**config.mk**
```make
export PLATFORM = ihp-sg13g2
export DESIGN_NAME = dot_general_int
export DESIGN_NICKNAME = d
export VERILOG_FILES = /design/src/rtl/mx_pkg.sv /design/src/rtl/dot_block_int.sv /design/src/rtl/dot_general_int.sv
export SDC_FILE = /design/constraint.sdc
export NUM_CORES = 1
export LEC_CHECK = 0
export BUFFER_PORTS_ARGS = -buffer_cell sg13g2_buf_4
export CAP_MARGIN = 20
export CORE_ASPECT_RATIO = 1.2
export CORE_UTILIZATION = 52
export CTS_CLUSTER_SIZE = 6
export DETAILED_ROUTE_END_ITERATION = 8
export GPL_ROUTABILITY_DRIVEN = 0
export HOLD_SLACK_MARGIN = 0.08
export PLACE_DENSITY = 0.68
export SKIP_LAST_GASP = 1
export SYNTH_ARGS = -nofsm -noshare
export SYNTH_HDL_FRONTEND = slang
export SYNTH_HIERARCHICAL = 1
export SYNTH_SLANG_ARGS = --single-unit
```
**constraint.sdc**
```tcl
create_clock -name i_clk -period 7.2 [get_ports i_clk]
set_input_delay 1.08 -clock i_clk [delete_from_list [all_inputs] [get_ports i_clk]]
set_output_delay 1.08 -clock i_clk [all_outputs]
set_load 0.02 [all_outputs]
```
**src/rtl/mx_pkg.sv**
```systemverilog
// rtl/mx_pkg.sv - shared scale constants, scale type and exponent clamp helper
package mx_pkg;

  localparam int SCALE_W    = 8;
  localparam int SCALE_BIAS = 127;

  typedef logic [SCALE_W-1:0] scale_t;

  // Saturate a 10-bit signed exponent sum into the unsigned 8-bit scale range
  function automatic scale_t clamp_exp(input logic signed [9:0] e);
    if (e < 10'sd0) begin
      return scale_t'(0);
    end else if (e > 10'sd255) begin
      return scale_t'(255);
    end else begin
      return e[SCALE_W-1:0];
    end
  endfunction

endpackage

```
**src/rtl/dot_block_int.sv**
```systemverilog
// rtl/dot_block_int.sv - combinational signed dot product of one k-element block
module dot_block_int
  import mx_pkg::*;
#(
  parameter int k         = 2,
  parameter int bit_width = 8,
  parameter int out_width = 2*bit_width + $clog2(k)
) (
  input  logic signed [bit_width-1:0] i_x [k],
  input  logic signed [bit_width-1:0] i_y [k],
  output logic signed [out_width-1:0] o_p
);

  // Sign-extend first so every product and partial sum is exact at out_width
  always_comb begin
    logic signed [out_width-1:0] w_xe;
    logic signed [out_width-1:0] w_ye;
    o_p = '0;
    for (int m = 0; m < k; m++) begin
      w_xe = out_width'(i_x[m]);
      w_ye = out_width'(i_y[m]);
      o_p  = o_p + w_xe * w_ye;
    end
  end

endmodule

```
**src/rtl/dot_general_int.sv**
```systemverilog
// rtl/dot_general_int.sv - block-scaled integer dot product with shared output scale
module dot_general_int
  import mx_pkg::*;
#(
  parameter int C         = 4,
  parameter int k         = 2,
  parameter int bit_width = 8,
  parameter int out_width = 2*bit_width + $clog2(k)
) (
  input  logic                        i_clk,
  input  logic                        i_rst,
  input  logic signed [bit_width-1:0] i_X [C],
  input  logic signed [bit_width-1:0] i_Y [C],
  input  scale_t                      i_S [C/k],
  input  scale_t                      i_T [C/k],
  output logic signed [out_width-1:0] o_dp,
  output scale_t                      o_scale
);

  localparam int BLOCK_COUNT = C / k;
  localparam int ACC_W       = out_width + $clog2(BLOCK_COUNT) + 1;

  // Saturation bounds of the signed out_width result, expressed at accumulator width
  localparam logic signed [ACC_W-1:0] SAT_MAX =
    {{(ACC_W-out_width+1){1'b0}}, {(out_width-1){1'b1}}};
  localparam logic signed [ACC_W-1:0] SAT_MIN =
    {{(ACC_W-out_width+1){1'b1}}, {(out_width-1){1'b0}}};

  logic signed [out_width-1:0] w_p   [BLOCK_COUNT];
  logic signed [out_width-1:0] w_a   [BLOCK_COUNT];
  scale_t                      w_e   [BLOCK_COUNT];
  scale_t                      w_sh  [BLOCK_COUNT];
  scale_t                      w_emax;
  logic signed [ACC_W-1:0]     w_acc;
  logic signed [out_width-1:0] w_sat;
  logic signed [out_width-1:0] r_dp;
  scale_t                      r_scale;

  for (genvar j = 0; j < BLOCK_COUNT; j++) begin : g_blk
    logic signed [bit_width-1:0] w_xb [k];
    logic signed [bit_width-1:0] w_yb [k];
    for (genvar m = 0; m < k; m++) begin : g_el
      assign w_xb[m] = i_X[j*k+m];
      assign w_yb[m] = i_Y[j*k+m];
    end
    dot_block_int #(
      .k         (k),
      .bit_width (bit_width),
      .out_width (out_width)
    ) u_blk (
      .i_x (w_xb),
      .i_y (w_yb),
      .o_p (w_p[j])
    );
  end

  // Per-block exponent: biased sum rebiased once, then clamped into scale range
  always_comb begin
    for (int j = 0; j < BLOCK_COUNT; j++) begin
      w_e[j] = clamp_exp($signed({2'b00, i_S[j]}) + $signed({2'b00, i_T[j]})
                         - 10'(SCALE_BIAS));
    end
  end

  // Largest block exponent becomes the shared output scale
  always_comb begin
    w_emax = w_e[0];
    for (int j = 1; j < BLOCK_COUNT; j++) begin
      if (w_e[j] > w_emax) w_emax = w_e[j];
    end
  end

  // Align each block to the shared scale; oversized shifts collapse to the sign fill
  always_comb begin
    for (int j = 0; j < BLOCK_COUNT; j++) begin
      w_sh[j] = w_emax - w_e[j];
      if (int'(w_sh[j]) >= out_width) begin
        w_a[j] = {out_width{w_p[j][out_width-1]}};
      end else begin
        w_a[j] = w_p[j] >>> w_sh[j];
      end
    end
  end

  // Wide accumulation of aligned blocks, then clip to the output range
  always_comb begin
    w_acc = '0;
    for (int j = 0; j < BLOCK_COUNT; j++) begin
      w_acc = w_acc + ACC_W'(w_a[j]);
    end
    if (w_acc > SAT_MAX) begin
      w_sat = SAT_MAX[out_width-1:0];
    end else if (w_acc < SAT_MIN) begin
      w_sat = SAT_MIN[out_width-1:0];
    end else begin
      w_sat = w_acc[out_width-1:0];
    end
  end

  // Output register; reset wins over incoming data
  always_ff @(posedge i_clk) begin
    if (i_rst) begin
      r_dp    <= '0;
      r_scale <= '0;
    end else begin
      r_dp    <= w_sat;
      r_scale <= w_emax;
    end
  end

  assign o_dp    = r_dp;
  assign o_scale = r_scale;

endmodule

```
**ihp-sg13g2_excerpts/config.mk**
```make
# From ihp-sg13g2/config.mk (excerpt)
# A value set with ?= is a default, which the design's own settings replace.
export DONT_USE_CELLS += \
sg13g2_lgcp_1 \
sg13g2_sighold \
sg13g2_slgcp_1 \
sg13g2_dfrbp_2
export CORE_MARGIN ?= 17.5
export PLACE_DENSITY ?= 0.65
export MIN_ROUTING_LAYER    ?= Metal2
export MAX_ROUTING_LAYER    ?= Metal5
```
**ihp-sg13g2_excerpts/tech.lef**
```lef
# From ihp-sg13g2/lef/sg13g2_tech.lef (excerpt)
LAYER Metal1
  TYPE ROUTING ;
  DIRECTION HORIZONTAL ;
  PITCH 0.42 ;
  WIDTH 0.16 ;
END Metal1
LAYER Metal2
  TYPE ROUTING ;
  DIRECTION VERTICAL ;
  PITCH 0.48 ;
  WIDTH 0.20 ;
END Metal2
LAYER Metal3
  TYPE ROUTING ;
  DIRECTION HORIZONTAL ;
  PITCH 0.42 ;
  WIDTH 0.20 ;
END Metal3
LAYER Metal4
  TYPE ROUTING ;
  DIRECTION VERTICAL ;
  PITCH 0.48 ;
  WIDTH 0.20 ;
END Metal4
LAYER Metal5
  TYPE ROUTING ;
  DIRECTION HORIZONTAL ;
  PITCH 0.42 ;
  WIDTH 0.20 ;
END Metal5
# From ihp-sg13g2/lef/sg13g2_stdcell.lef (excerpt)
SITE CoreSite
  CLASS CORE ;
  SIZE 0.48 BY 3.78 ;
END CoreSite
```
**ihp-sg13g2_excerpts/setRC.tcl**
```tcl
# From ihp-sg13g2/setRC.tcl (excerpt)
# Resistance in kohm and capacitance in pF, per um of wire. Final timing uses extracted values instead.
set_layer_rc -layer Metal2 -resistance 2.53519E-03 -capacitance 1.69121E-04
set_layer_rc -layer Metal3 -resistance 1.54329E-03 -capacitance 1.82832E-04
set_layer_rc -layer Metal4 -resistance 6.31424E-04 -capacitance 1.66454E-04
set_layer_rc -layer Metal5 -resistance 6.84051E-04 -capacitance 8.57431E-05
set_wire_rc -signal -resistance 2.07259E-03 -capacitance 1.73072E-04
set_wire_rc -clock -resistance 2.48603E-03 -capacitance 1.44812E-04
```
**ihp-sg13g2_excerpts/cells.lib**
```liberty
/* Excerpt of the cell library that the flow read, with its values unchanged. It holds, for a
   selection of cell families, the type with the most instances after synthesis (run 1). Some cells
   of the worst setup path after synthesis (run 1) are included. Delay tables are given for some
   arcs of that path, cut to the rows and columns near its slews and loads. The other tables are
   samples, cut to their first index points. Other cells, attributes and tables are omitted. */
/* ihp-sg13g2/lib/sg13g2_stdcell_typ_1p20V_25C.lib */
library (sg13g2_stdcell_typ_1p20V_25C) {
  delay_model : table_lookup;
  capacitive_load_unit (1,pf);
  leakage_power_unit : "1pW";
  time_unit : "1ns";
  voltage_unit : "1V";
  nom_temperature : 25;
  nom_voltage : 1.2;
  operating_conditions (sg13g2_stdcell_typ_1p20V_25C) {
    process : 1;
    temperature : 25;
    voltage : 1.2;
  }
  power_lut_template (POWER_7x7ds1) {
    variable_1 : input_transition_time;
    variable_2 : total_output_net_capacitance;
  }
  lu_table_template (TIMING_DELAY_7x7ds1) {
    variable_1 : input_net_transition;
    variable_2 : total_output_net_capacitance;
  }
  cell (sg13g2_a21oi_1) {
    area : 9.072;
    pin (Y) {
      direction : "output";
      function : "!((A1*A2)+B1)";
      timing () {
        related_pin : "A2";
        timing_sense : negative_unate;
        timing_type : combinational;
        cell_fall (TIMING_DELAY_7x7ds1) {
          index_1 ("0.0186, 0.0966, 0.174");
          index_2 ("0.001, 0.0234");
          values ( \
            "0.0437264, 0.138243", \
            "0.0725252, 0.175583", \
            "0.0914559, 0.207923" \
          );
        }
      }
    }
    pin (A1) {
      direction : "input";
      capacitance : 0.00301392;
      rise_capacitance : 0.00298592;
      fall_capacitance : 0.00304192;
    }
    pin (A2) {
      direction : "input";
      capacitance : 0.00304949;
      rise_capacitance : 0.00309582;
      fall_capacitance : 0.00300316;
    }
    pin (B1) {
      direction : "input";
      capacitance : 0.00287829;
      rise_capacitance : 0.0029488;
      fall_capacitance : 0.00280779;
    }
  }
  cell (sg13g2_and4_1) {
    area : 14.5152;
    pin (X) {
      direction : "output";
      function : "(A*B*C*D)";
      timing () {
        related_pin : "B";
        timing_sense : positive_unate;
        timing_type : combinational;
        cell_fall (TIMING_DELAY_7x7ds1) {
          index_1 ("0.0966, 0.174");
          index_2 ("0.001, 0.0234, 0.039");
          values ( \
            "0.106531, 0.165229, 0.200373", \
            "0.131452, 0.191854, 0.227064" \
          );
        }
      }
    }
    pin (A) {
      direction : "input";
      capacitance : 0.00236977;
      rise_capacitance : 0.0023564;
      fall_capacitance : 0.00238314;
    }
    pin (B) {
      direction : "input";
      capacitance : 0.00249579;
      rise_capacitance : 0.00253026;
      fall_capacitance : 0.00246131;
    }
    pin (C) {
      direction : "input";
      capacitance : 0.00249119;
      rise_capacitance : 0.00253497;
      fall_capacitance : 0.00244741;
    }
    pin (D) {
      direction : "input";
      capacitance : 0.00249915;
      rise_capacitance : 0.00255237;
      fall_capacitance : 0.00244592;
    }
  }
  cell (sg13g2_buf_16) {
    area : 45.36;
    pin (X) {
      direction : "output";
      function : "A";
      timing () {
        related_pin : "A";
        timing_sense : positive_unate;
        timing_type : combinational;
        cell_rise (TIMING_DELAY_7x7ds1) {
          index_1 ("0.0186, 0.0966");
          index_2 ("0.001, 0.3744");
          values ( \
            "0.0559696, 0.129942", \
            "0.09361, 0.168776" \
          );
        }
      }
    }
    pin (A) {
      direction : "input";
      capacitance : 0.0170499;
      rise_capacitance : 0.0173358;
      fall_capacitance : 0.016764;
    }
  }
  cell (sg13g2_nand2_1) {
    area : 7.2576;
    cell_leakage_power : 81.2456;
    pin (Y) {
      direction : "output";
      function : "!(A*B)";
    }
    pin (A) {
      direction : "input";
      capacitance : 0.00288593;
      rise_capacitance : 0.00292764;
      fall_capacitance : 0.00284422;
    }
    pin (B) {
      direction : "input";
      capacitance : 0.00297812;
      rise_capacitance : 0.00309603;
      fall_capacitance : 0.0028602;
    }
  }
  cell (sg13g2_nand3_1) {
    area : 9.072;
    pin (Y) {
      direction : "output";
      function : "!(A*B*C)";
      timing () {
        related_pin : "C";
        timing_sense : negative_unate;
        timing_type : combinational;
        cell_rise (TIMING_DELAY_7x7ds1) {
          index_1 ("0.0186, 0.0966");
          index_2 ("0.001, 0.0234, 0.039");
          values ( \
            "0.0313866, 0.0958941, 0.139441", \
            "0.0617536, 0.139592, 0.184045" \
          );
        }
      }
    }
    pin (A) {
      direction : "input";
      capacitance : 0.00287977;
      rise_capacitance : 0.00291574;
      fall_capacitance : 0.0028438;
    }
    pin (B) {
      direction : "input";
      capacitance : 0.00300949;
      rise_capacitance : 0.00311491;
      fall_capacitance : 0.00290407;
    }
    pin (C) {
      direction : "input";
      capacitance : 0.00297917;
      rise_capacitance : 0.00310025;
      fall_capacitance : 0.00285809;
    }
  }
  cell (sg13g2_nor2_1) {
    area : 7.2576;
    cell_leakage_power : 82.9235;
    pin (Y) {
      direction : "output";
      function : "!(A+B)";
    }
    pin (A) {
      direction : "input";
      capacitance : 0.00304068;
      rise_capacitance : 0.00301218;
      fall_capacitance : 0.00306918;
    }
    pin (B) {
      direction : "input";
      capacitance : 0.00291906;
      rise_capacitance : 0.00299277;
      fall_capacitance : 0.00284534;
    }
  }
  cell (sg13g2_o21ai_1) {
    area : 9.072;
    cell_leakage_power : 126.64;
    pin (Y) {
      direction : "output";
      function : "!((A1+A2)*B1)";
      timing () {
        related_pin : "A1";
        timing_sense : negative_unate;
        timing_type : combinational;
        cell_rise (TIMING_DELAY_7x7ds1) {
          index_1 ("0.0186, 0.0966");
          index_2 ("0.001, 0.0234");
          values ( \
            "0.0668415, 0.223627", \
            "0.0953483, 0.256032" \
          );
        }
      }
    }
    pin (A1) {
      direction : "input";
      capacitance : 0.00337155;
      rise_capacitance : 0.00346418;
      fall_capacitance : 0.00327892;
    }
    pin (A2) {
      direction : "input";
      capacitance : 0.0033406;
      rise_capacitance : 0.00352754;
      fall_capacitance : 0.00315366;
    }
    pin (B1) {
      direction : "input";
      capacitance : 0.00320963;
      rise_capacitance : 0.00329962;
      fall_capacitance : 0.00311964;
    }
  }
  cell (sg13g2_or3_1) {
    area : 12.7008;
    pin (X) {
      direction : "output";
      function : "(A+B+C)";
      timing () {
        related_pin : "A";
        timing_sense : positive_unate;
        timing_type : combinational;
        cell_fall (TIMING_DELAY_7x7ds1) {
          index_1 ("0.0186, 0.0966");
          index_2 ("0.001, 0.0234");
          values ( \
            "0.132965, 0.207909", \
            "0.159973, 0.235072" \
          );
        }
      }
    }
    pin (A) {
      direction : "input";
      capacitance : 0.00259423;
      rise_capacitance : 0.00260481;
      fall_capacitance : 0.00258366;
    }
    pin (B) {
      direction : "input";
      capacitance : 0.00252763;
      rise_capacitance : 0.00256438;
      fall_capacitance : 0.00249088;
    }
    pin (C) {
      direction : "input";
      capacitance : 0.00240308;
      rise_capacitance : 0.00249939;
      fall_capacitance : 0.00230678;
    }
  }
  cell (sg13g2_xnor2_1) {
    area : 14.5152;
    cell_leakage_power : 194.767;
    pin (Y) {
      direction : "output";
      function : "!(A^B)";
      internal_power () {
        related_pin : "B";
        rise_power (POWER_7x7ds1) {
          index_1 ("0.0186, 0.0966, 0.174");
          index_2 ("0.001, 0.0234");
          values ( \
            "0.00795466, 0.0079216", \
            "0.00761747, 0.00777512", \
            "0.00762305, 0.00778906" \
          );
        }
      }
    }
    pin (A) {
      direction : "input";
      capacitance : 0.00562179;
      rise_capacitance : 0.00565498;
      fall_capacitance : 0.0055886;
    }
    pin (B) {
      direction : "input";
      capacitance : 0.00508831;
      rise_capacitance : 0.00510961;
      fall_capacitance : 0.00506701;
    }
  }
}
```
After elaboration in Yosys (flattened, before gate mapping):

Index checks and enable logic that the tools add are counted.

* input bits: 98
* word-level logic and storage cells: 37
* memory bits (read-only): 0
* memories: 0
* bits in writable memories: 0
* output and inout port bits: 25
* flip-flop bits (word level): 25
* bits in latches: 0

* div/mod/pow operators: 0
* reductions and logical operators: 1
* eq/ne operators: 0
* order comparisons: 9
* bitwise logic cells: 0
* muxes and demuxes: 9
* multiply operators: 4
* shift operators: 2
* add/subtract/negate cells: 9

Operator list (count)
* 8-bit by 8-bit multiplier with 16-bit output: 4
* 17-bit 2-to-1 mux: 3
* 8-bit 2-to-1 mux: 5
* 17-bit adder: 2
* 17-bit by 8-bit >>> shifter with 17-bit output: 2
* 10-bit by 9-bit greater-than comparator with 1-bit output, second input constant: 2
* 10-bit by 1-bit < comparator with 1-bit output, second input constant: 2
* 9-bit by 7-bit subtractor with 10-bit output, second input constant: 2
* 17-bit by 17-bit adder with 18-bit output: 1
* 8-bit by 8-bit adder with 9-bit output: 2
* 18-bit by 17-bit greater-than comparator with 1-bit output, second input constant: 1
* 18-bit by 17-bit < comparator with 1-bit output, second input constant: 1
* 8-bit by 5-bit >= comparator with 1-bit output, second input constant: 2
* 16-bit 2-to-1 mux: 1
* 8-bit subtractor: 2
* 8-bit greater-than comparator: 1
* 2-bit OR reduction: 1

Logic depth before layout (Yosys ltp):

Gate-level depths: netlist (run 1).

* word-level depth: 14
* depth in mapped cells: 46
* depth with buffers taken out: 34

Hierarchy:

Netlist (run 1), hierarchy kept.

By module, submodules not included
* dot_block_int: cells each 1502, seq. area each 0.0 um^2, area each 15313.3 um^2, instances 2
* dot_general_int: cells each 1189, seq. area each 1224.7 um^2, area each 13448.7 um^2, instances 1

Worst setup path before layout (run 1):

OpenSTA, ideal clock, no wires.

* kind: input port to flip-flop
* start point: input i_Y[17] (netlist bit)
* end point: register r_dp[10], in the netlist o_dp[10]
* path buffers: 10
* library setup time: 0.123 ns
* arrival: 5.940 ns
* stages on the path: 43
* path slack: 1.138 ns
* required time: 7.077 ns
* path through: buf_8 -> xor2_1 -> buf_4 -> and2_1 -> buf_4 -> xnor2_1 -> a21oi_2 -> or3_1 -> nand3_1 -> buf_2 -> nand4_1 -> and4_1 -> buf_2 -> nor4_2 -> xor2_1 -> and3_1 -> buf_8 -> nor2_2 -> [7 not listed] -> nand2b_1 -> a21oi_1 -> a221oi_1 -> and4_1 -> nor4_2 -> a21o_1 -> o21ai_1 -> a221oi_1 -> or4_1 -> nand4_1 -> buf_4 -> a22oi_1 -> buf_4 -> a21oi_1 -> o21ai_1 -> buf_4 -> buf_16 -> o21ai_1

RTL lines
* from (decl): RTL line dot_general_int.sv:13 `input logic signed [bit_width-1:0] i_Y [C],`
* to (signal assigned): RTL line dot_general_int.sv:106 `r_dp <= w_sat;`
* to (decl): RTL line dot_general_int.sv:36 `logic signed [out_width-1:0] r_dp;`

Use of the excerpt's cells after synthesis (run 1):

Cells by type
* nand2_1: count 515, total area 3737.7 um^2
* o21ai_1: count 440, total area 3991.7 um^2
* xnor2_1: count 387, total area 5617.4 um^2
* nor2_1: count 313, total area 2271.6 um^2
* a21oi_1: count 266, total area 2413.2 um^2
* nand3_1: count 152, total area 1378.9 um^2
* or3_1: count 46, total area 584.2 um^2
* and4_1: count 29, total area 420.9 um^2
* buf_16: count 5, total area 226.8 um^2
* types not in the excerpt (31): count 2040, total area 23433.0 um^2
* all cells: count 4193, total area 44075.4 um^2

Slew, load and delay along the worst setup path after synthesis (run 1):

OpenSTA, ideal clock, no wires.

* kind: input port to flip-flop
* input arrival: 1.0800 ns

Arcs
* buf_8: arc A -> X, edge in and out rise -> rise, input transition 0.0000 ns, load 0.0171 pF, arc delay 0.0531 ns
* xor2_1: arc B -> X, edge in and out rise -> rise, input transition 0.0212 ns, load 0.0039 pF, arc delay 0.0923 ns
* buf_4: arc A -> X, edge in and out rise -> rise, input transition 0.0601 ns, load 0.0271 pF, arc delay 0.1145 ns
* and2_1: arc B -> X, edge in and out rise -> rise, input transition 0.0453 ns, load 0.0039 pF, arc delay 0.0903 ns
* buf_4: arc A -> X, edge in and out rise -> rise, input transition 0.0304 ns, load 0.0262 pF, arc delay 0.0977 ns
* xnor2_1: arc B -> Y, edge in and out rise -> rise, input transition 0.0434 ns, load 0.0115 pF, arc delay 0.1195 ns
* a21oi_2: arc A1 -> Y, edge in and out rise -> fall, input transition 0.1279 ns, load 0.0113 pF, arc delay 0.0975 ns
* or3_1: arc A -> X, edge in and out fall -> fall, input transition 0.0694 ns, load 0.0057 pF, arc delay 0.1664 ns
* nand3_1: arc C -> Y, edge in and out fall -> rise, input transition 0.0428 ns, load 0.0027 pF, arc delay 0.0459 ns
* buf_2: arc A -> X, edge in and out rise -> rise, input transition 0.0399 ns, load 0.0153 pF, arc delay 0.0883 ns
* nand4_1: arc B -> Y, edge in and out rise -> fall, input transition 0.0435 ns, load 0.0084 pF, arc delay 0.1388 ns
* and4_1: arc B -> X, edge in and out fall -> fall, input transition 0.1296 ns, load 0.0026 pF, arc delay 0.1213 ns
* [19 not listed]
* o21ai_1: arc A2 -> Y, edge in and out rise -> fall, input transition 0.0348 ns, load 0.0058 pF, arc delay 0.0648 ns
* a221oi_1: arc B1 -> Y, edge in and out fall -> rise, input transition 0.0677 ns, load 0.0060 pF, arc delay 0.1573 ns
* or4_1: arc C -> X, edge in and out rise -> rise, input transition 0.1455 ns, load 0.0058 pF, arc delay 0.1340 ns
* nand4_1: arc A -> Y, edge in and out rise -> fall, input transition 0.0389 ns, load 0.0036 pF, arc delay 0.0845 ns
* buf_4: arc A -> X, edge in and out fall -> fall, input transition 0.0815 ns, load 0.0147 pF, arc delay 0.1022 ns
* a22oi_1: arc B1 -> Y, edge in and out fall -> rise, input transition 0.0284 ns, load 0.0039 pF, arc delay 0.0778 ns
* buf_4: arc A -> X, edge in and out rise -> rise, input transition 0.0738 ns, load 0.0184 pF, arc delay 0.1147 ns
* a21oi_1: arc A2 -> Y, edge in and out rise -> fall, input transition 0.0377 ns, load 0.0033 pF, arc delay 0.0606 ns
* o21ai_1: arc A1 -> Y, edge in and out fall -> rise, input transition 0.0524 ns, load 0.0039 pF, arc delay 0.0994 ns
* buf_4: arc A -> X, edge in and out rise -> rise, input transition 0.0816 ns, load 0.0347 pF, arc delay 0.1324 ns
* buf_16: arc A -> X, edge in and out rise -> rise, input transition 0.0530 ns, load 0.0346 pF, arc delay 0.0793 ns
* o21ai_1: arc A1 -> Y, edge in and out rise -> fall, input transition 0.0242 ns, load 0.0014 pF, arc delay 0.0501 ns

* arrival: 5.9396 ns
* required time: 7.0773 ns
* path slack: 1.1377 ns

==> metrics.txt, run 1 <==
1st-iter DRT viols 2,028; f_max 0.1485 GHz; maximum clock insertion buffer count 2; number of library cell types mapped by synthesis 40; required time of the worst setup path 7.20 ns; Root Buffer buf_16; Die ar. 106,500 um2; Reg clk slew, reported paths 0.02 ns; Max Slew Vio Count 0; share of layout cells above drive strength 1 5.400%; CP most frequent cell o21ai_1; vias in the first global route 25,980; status complete, no violations; cell area after layout 43,310 um2; Critical Path End Type flop; total CTS buffers 5; Initial Util 52.30%; final setup violation count 0; top post-synthesis cells by count nand2_1 (515), o21ai_1 (440), xnor2_1 (387); DR WL/cell 23.53 um; # DRC 0; Slowest cell on crit path a221oi_1; Total GRT Usage 11.49%; Setup TNS 0 ns; max-fanout violation count 0; Post-Layout Cell Count 4,148; WL Metal3 43.14 mm; number of diodes 0; IO Pins 123; nets 4,245; ys flop type dfrbpq_1; port bufs 122; worst-path maximum fanout 8; Min-Delay Path Class in -> reg; sequential-to-total area share from yosys stat 2.779%; CTS H-tree depth 2; Final period util 93.53%; critical path class in -> reg; DR WL Metal4 6.269 mm; CP Launch Type primary input; max-capacitance violation count 0; largest net degree at the start of global routing 9; WP data arrival 6.74 ns; Placed Area 42,870 um2; synthesis-stage register bit count 25; Slew @ Worst Pin 0.5509 ns; Fillers 5,530; initial antenna violation count 0; vias per cell 6.736; Final ANT Viol Nets 0; CTS tree done; tap cells 0; Syn-to-layout area delta -1.753%; row cnt 84; Tmin final 6.734 ns; Die W 300.8 um; wl on Metal2 48.09 mm; Synth Cell Area 44,080 um2; synthesized netlist cell count 4,193; Final HPWL DP 83.11 mm; gr ovfl total 0; via count 27,940; Synth area leader xnor2_1; unrepaired setup endpoints after global routing false; Hold Slack 1.172 ns; placed insts 4,117; post-synth top area share 12.74%; cell with the most instances after synthesis nand2_1; Placeable Area 84,280 um2; Synth Area per Inst 10.51 um2; Hold Fails Final Rpt 0; wirelength, routed 97.62 mm; first-pass GRT wire length 156.1 mm; normalized max-slew margin 78.03%; hold depth 3; Sink Count 25; largest stage delay on the critical path 0.27 ns; drt first pass iters 5; Area contributors post-synth xnor2_1 (13%), o21ai_1 (9.1%), nand2_1 (8.5%); Synth warnings 5; Die Y 353.9 um
## cell type report
cell class                 instances  area (um2)  area share [%]
clock inverter                     3       16.33         0.03771
tie                               25       181.4          0.4190
timing repair buffer             401        3828           8.840
multi-input combinational       3557       37110           85.68
sequential                        25        1225           2.828
clock buffer                       5       226.8          0.5237
inverter                         132       722.1           1.667
## per-layer routing
| layer | up-vias | track usage [%] | share of wire (%) |
|---|---|---|---|
| Metal1 | 14280 | - | - |
| Metal2 | 12620 | 27.89 | 49 |
| Metal3 | 1024 | 18.43 | 44 |
| Metal4 | 16 | 0.4357 | 6.4 |
| Metal5 | - | 0.02600 | 0.11 |
## kinds of logic (layout without fill, tap and decap cells)
| kind of cell | Yosys count | in the layout | share of synthesized area (%) |
|---|---|---|---|
| simple gates | 1808 | 1808 | 36.31 |
| mux | 65 | 65 | 2.857 |
| compound gates | 1136 | 1136 | 26.94 |
| buf+inv | 610 | 541 | 13.05 |
| flops | 25 | 25 | 2.779 |
| other cells | 1 | 25 | 0.01647 |
| xor+xnor | 548 | 548 | 18.05 |
## path summary, 6_finish.rpt
| kind | startpoint | endpoint | slack [ns] |
|---|---|---|---|
| min | i_rst | o_dp[16] | 1.17 |
| max | i_Y[16] | o_dp[8] | 0.47 |
## state kept, by name (all words and copies together), names as in the netlist
| register | flops |
|---|---|
| o_dp | 17 |
| o_scale | 8 |
## cells in the final DEF (no fill, tap or decap), types with 137 or more instances in the layout
master	instances
a21oi_1	266
nand3_1	152
xnor2_1	387
nand2_1	515
nor2_1	313
xor2_1	161
a21o_1	137
o21ai_1	440
buf_1	261
a22oi_1	143
## repair_timing
action	4_1_cts	5_1_grt
gates resized for setup	0	1
hold buffers	0	0
hold endpoints to repair	0	0
endpoints found under the setup margin	0	15
setup buffers	0	23
## per-stage QoR
step                      setup WS [ns]  utilization (%)
after CTS                        0.2597            51.16
after global routing           0.001403            51.38
after detailed placement         0.1185            50.87
final                            0.4661            51.38
after global placement           0.3294            50.87
after floorplan                   1.138                -
## worst max-delay path: cells and delay by family
| kind | cells | cell delay (ns) |
|---|---|---|
| compound gates | 16 | 2.18 |
| xor+xnor | 2 | 0.40 |
| buf+inv | 8 | 1.05 |
| mux | 1 | 0.17 |
| simple gates | 14 | 1.85 |
Power of run 1 is not shown: default switching activity piles up to over one toggle a cycle in this logic, so the estimate is an artifact.
==> run 2, diff against run 1 <==
--- a/config.mk
+++ b/config.mk
@@ -13,7 +13,8 @@
 export DETAILED_ROUTE_END_ITERATION = 8
 export GPL_ROUTABILITY_DRIVEN = 0
 export HOLD_SLACK_MARGIN = 0.08
-export PLACE_DENSITY = 0.68
+export PLACE_DENSITY = 0.73
+export SETUP_SLACK_MARGIN = 0.2
 export SKIP_LAST_GASP = 1
 export SYNTH_ARGS = -nofsm -noshare
 export SYNTH_HDL_FRONTEND = slang
==> run 2 against run 1 <==
Compared with the run above: sequential share of layout area about the same; final area increased by 0.55%; critical endpoint is now o_dp[9]; critical path depth decreased by 3; maximum frequency increased by 2.4%.
==> metrics.txt, run 2 (synthesized netlist as in run 1, its figures left out) <==
status complete, no violations; total CTS buffers 5; normalized max-slew margin 80.42%; CTS tree done; Syn-to-layout area delta -1.214%; area of the multi-input gates 37,110 um2; hold depth 3; CP most frequent cell a221oi_1; first-pass GRT wire length 153.5 mm; Initial Util 52.30%; CTS H-tree depth 2; Root Buffer buf_16; Die Y 353.9 um; gr ovfl total 0; 1st-iter DRT viols 2,038; Setup crit start i_Y[19]; Placeable Area 84,280 um2; IO Pins 123; required time of the worst setup path 7.21 ns; Max Slew Vio Count 0; Worst Hold Launch i_rst; Post-Place Worst Slack 0.2038 ns; Core Util, Final 51.67%; Slew @ Worst Pin 0.4909 ns; Die ar. 106,500 um2; Post-Layout Cell Count 4,175; unrepaired setup endpoints after global routing false; register area 1225 um2; CP Launch Type primary input; Hold Fails Final Rpt 0; hold endpoint o_dp[16]; maximum clock insertion buffer count 2; # DRC 0; wirelength, routed 95.86 mm; vias per cell 6.769; tap cells 0; flip-flop count of the largest register after layout 17; largest stage delay on the critical path 0.25 ns; Final HPWL DP 81.27 mm; max-capacitance violation count 0; row cnt 84; drt first pass iters 5; Tmin final 6.578 ns; max-fanout violation count 0; f_max 0.1520 GHz; Slowest cell on crit path a221oi_1; Total GRT Usage 11.22%; Final WS setup 0.6224 ns; commonest non-fill, non-tap cell in the layout nand2_1; final setup violation count 0; Sink Count 25; worst-path maximum fanout 8; placed insts 4,112; critical path class in -> reg; Critical Path End Type flop; Setup TNS 0 ns; Hold-fix buffers, CTS 0; Min-Delay Path Class in -> reg; vias in the first global route 25,710; Final period util 91.36%; Die W 300.8 um; Final ANT Viol Nets 0; most frequent cells in the layout nand2_1 (515), o21ai_1 (440), xnor2_1 (387), nor2_1 (313), buf_1 (284); Fillers 5,364; nets 4,272; share of layout cells above drive strength 1 5.509%; largest net degree at the start of global routing 9; Reg clk slew, reported paths 0.02 ns; via count 28,260; port bufs 122; initial antenna violation count 0; number of diodes 0; WP data arrival 6.59 ns; DR WL/cell 22.96 um
## run 2: cell types whose count changed in the layout (fill, tap and decap cells not counted)
| cell | delta |
|---|---|
| buf_2 | +2 |
| a21oi_2 | +3 |
| nor4_1 | +1 |
| nor4_2 | -1 |
| buf_1 | +23 |
| a21oi_1 | -3 |
| buf_8 | +2 |
## run 2: layer usage
layer	vias to the layer above	wire length, um	global-route usage (%)	part of all wire (%)
Metal5	-	171	0	0.18
Metal4	28	6181	0.2198	6.4
Metal3	1058	42090	17.73	44
Metal2	12830	47410	27.77	49
Metal1	14340	-	-	-
## run 2: timing repair
| action | in CTS | in global routing |
|---|---|---|
| endpoints found under the setup margin | 0 | 17 |
| setup buffers | 0 | 55 |
| resized for setup | 0 | 7 |
## run 2: per-stage QoR
step	area [um2]	hold slack [ns]
3_5_place_dp	42840	1.312
6_report	43550	1.177
5_1_grt	43550	1.182
4_1_cts	43090	1.176
2_1_floorplan	44260	1.216
3_3_place_gp	42840	1.309
## run 2: final cells by class
cell class                 instances  share of cell area, %
multi-input combinational       3557                  85.23
sequential                        25                  2.813
inverter                         132                  1.658
clock inverter                     3                0.03750
tie                               25                 0.4167
timing repair buffer             428                  9.325
clock buffer                       5                 0.5208
## run 2: critical path, delay by kind of cell
family / cells / cell delay (ns)
mux: 1 / 0.18
compound gates: 16 / 2.30
xor+xnor: 2 / 0.37
buf+inv: 7 / 0.95
simple gates: 12 / 1.68
## run 2: worst max-delay path by stage
stage,endpoint,cells past startpoint,slack [ns]
6_report,o_dp[9],38,0.62
5_1_grt,o_dp[9],38,0.18
4_1_cts,o_dp[9],37,0.34
3_5_place_dp,o_dp[9],37,0.20
3_3_place_gp,o_dp[10],35,0.35
2_1_floorplan,o_dp[10],43,1.14
Power of run 2 is left out for the same reason.
==> run 3, diff against run 2 <==
==> constraint.sdc (replaced) <==
create_clock -name i_clk -period 7.5 [get_ports i_clk]
set_input_delay 1.125 -clock i_clk [delete_from_list [all_inputs] [get_ports i_clk]]
set_output_delay 1.125 -clock i_clk [all_outputs]
set_load 0.02 [all_outputs]
==> run 3 against run 2 <==
Compared with the run above: sequential cell count unchanged; via count increased by 0.23%; first-iteration DRC count increased by 3.3%; die area unchanged; non-clock buffer count decreased by 35; critical path type unchanged; largest cell class unchanged; routed wire length increased by 0.68%; global-route usage increased by 0.081 points; highest routed layer unchanged; critical path depth increased by 1; cell count decreased by 0.84%.
==> metrics.txt, run 3 (synthesized netlist as in run 1, its figures left out) <==
status complete, no violations; normalized max-slew margin 79.63%; Initial Util 52.30%; Tmin final 6.917 ns; required time of the worst setup path 7.51 ns; CP Launch Type primary input; Die W 300.8 um; Metal3 GRT Util 17.81%; WP data arrival 6.93 ns; IO Pins 123; Min-Delay Path Class in -> reg; Critical Path End Type flop; wirelength, routed 96.51 mm; Sink Count 25; 1st-iter DRT viols 2,106; Reg clk slew, reported paths 0.02 ns; max-capacitance violation count 0; Final ANT Viol Nets 0; most frequent cells in the layout nand2_1 (515), o21ai_1 (440), xnor2_1 (387), nor2_1 (313), a21oi_1 (266); Metal2 usage in global routing 27.88%; first-pass GRT wire length 154.2 mm; Slowest cell on crit path a221oi_1; max-fanout violation count 0; gr ovfl total 0; Syn-to-layout area delta -1.906%; Root Buffer buf_16; nets 4,237; CTS tree done; tap cells 0; maximum clock insertion buffer count 2; Max Slew Vio Count 0; share of layout cells above drive strength 1 5.217%; flip-flop count of the largest register after layout 17; Setup TNS 0 ns; critical path class in -> reg; row cnt 84; largest net degree at the start of global routing 9; total CTS buffers 5; commonest non-fill, non-tap cell in the layout nand2_1; DR WL/cell 23.31 um; Slew @ Worst Pin 0.5108 ns; largest stage delay on the critical path 0.28 ns; area of the multi-input gates 37,110 um2; Final HPWL DP 81.77 mm; f_max 0.1446 GHz; register area 1225 um2; Final period util 92.23%; Hold Fails Final Rpt 0; Placeable Area 84,280 um2; via count 28,330; unrepaired setup endpoints after global routing false; number of diodes 0; CTS H-tree depth 2; Total GRT Usage 11.30%; Die ar. 106,500 um2; Crit path buffers/inverters 6; Final WS setup 0.5825 ns; Post-Place Worst Slack 0.1860 ns; GR peak layer Metal2; GR Util Metal4 0.3690%; drt first pass iters 5; final setup violation count 0; initial antenna violation count 0; Crit path max-delay family compound AO/OA/AOI/OAI gates; vias per cell 6.842; CP most frequent cell o21ai_1; Die Y 353.9 um; Fillers 5,350; worst-path maximum fanout 8; vias in the first global route 25,850; port bufs 122; Hold Slack 1.216 ns; # DRC 0
==> run 3: cell types whose count changed in the layout (fill, tap and decap cells not counted) <==
cell,before,now
buf_8,2,0
buf_2,20,9
nor4_1,47,46
buf_1,284,261
buf_4,122,123
a21oi_1,263,266
a21oi_2,27,24
nor4_2,7,8
==> run 3: worst paths after layout <==
kind        to     from  cells past startpoint
min   o_dp[16]    i_rst                      3
max    o_dp[7]  i_Y[17]                     39
==> run 3: metal layers <==
layer   wire length (um)  up-vias
Metal1                 -    14280
Metal2             47070    12790
Metal3             42040     1233
Metal4              7273       25
Metal5               128        -
==> run 3: metrics by stage <==
stage	area (um2)	instances	util [%]
after floorplan	44260	4217	-
after global placement	42800	4109	50.78
after detailed placement	42800	4109	50.78
after CTS	43040	4117	51.07
after global routing	43240	4140	51.30
final	43240	4140	51.30
==> run 3: cell type report <==
cell class | instances | share of cell area (%)
Tie cell | 25 | 0.4196
Timing Repair Buffer | 393 | 8.698
Multi-Input combinational cell | 3557 | 85.82
Clock buffer | 5 | 0.5245
Sequential cell | 25 | 2.832
Inverter | 132 | 1.670
Clock inverter | 3 | 0.03776
==> run 3: timing repair <==
action | CTS | global route
setup buffers | 0 | 23
setup endpoints to repair | 0 | 17
hold buffers | 0 | 0
gates resized for setup | 0 | 1
Power of run 3 is left out for the same reason.
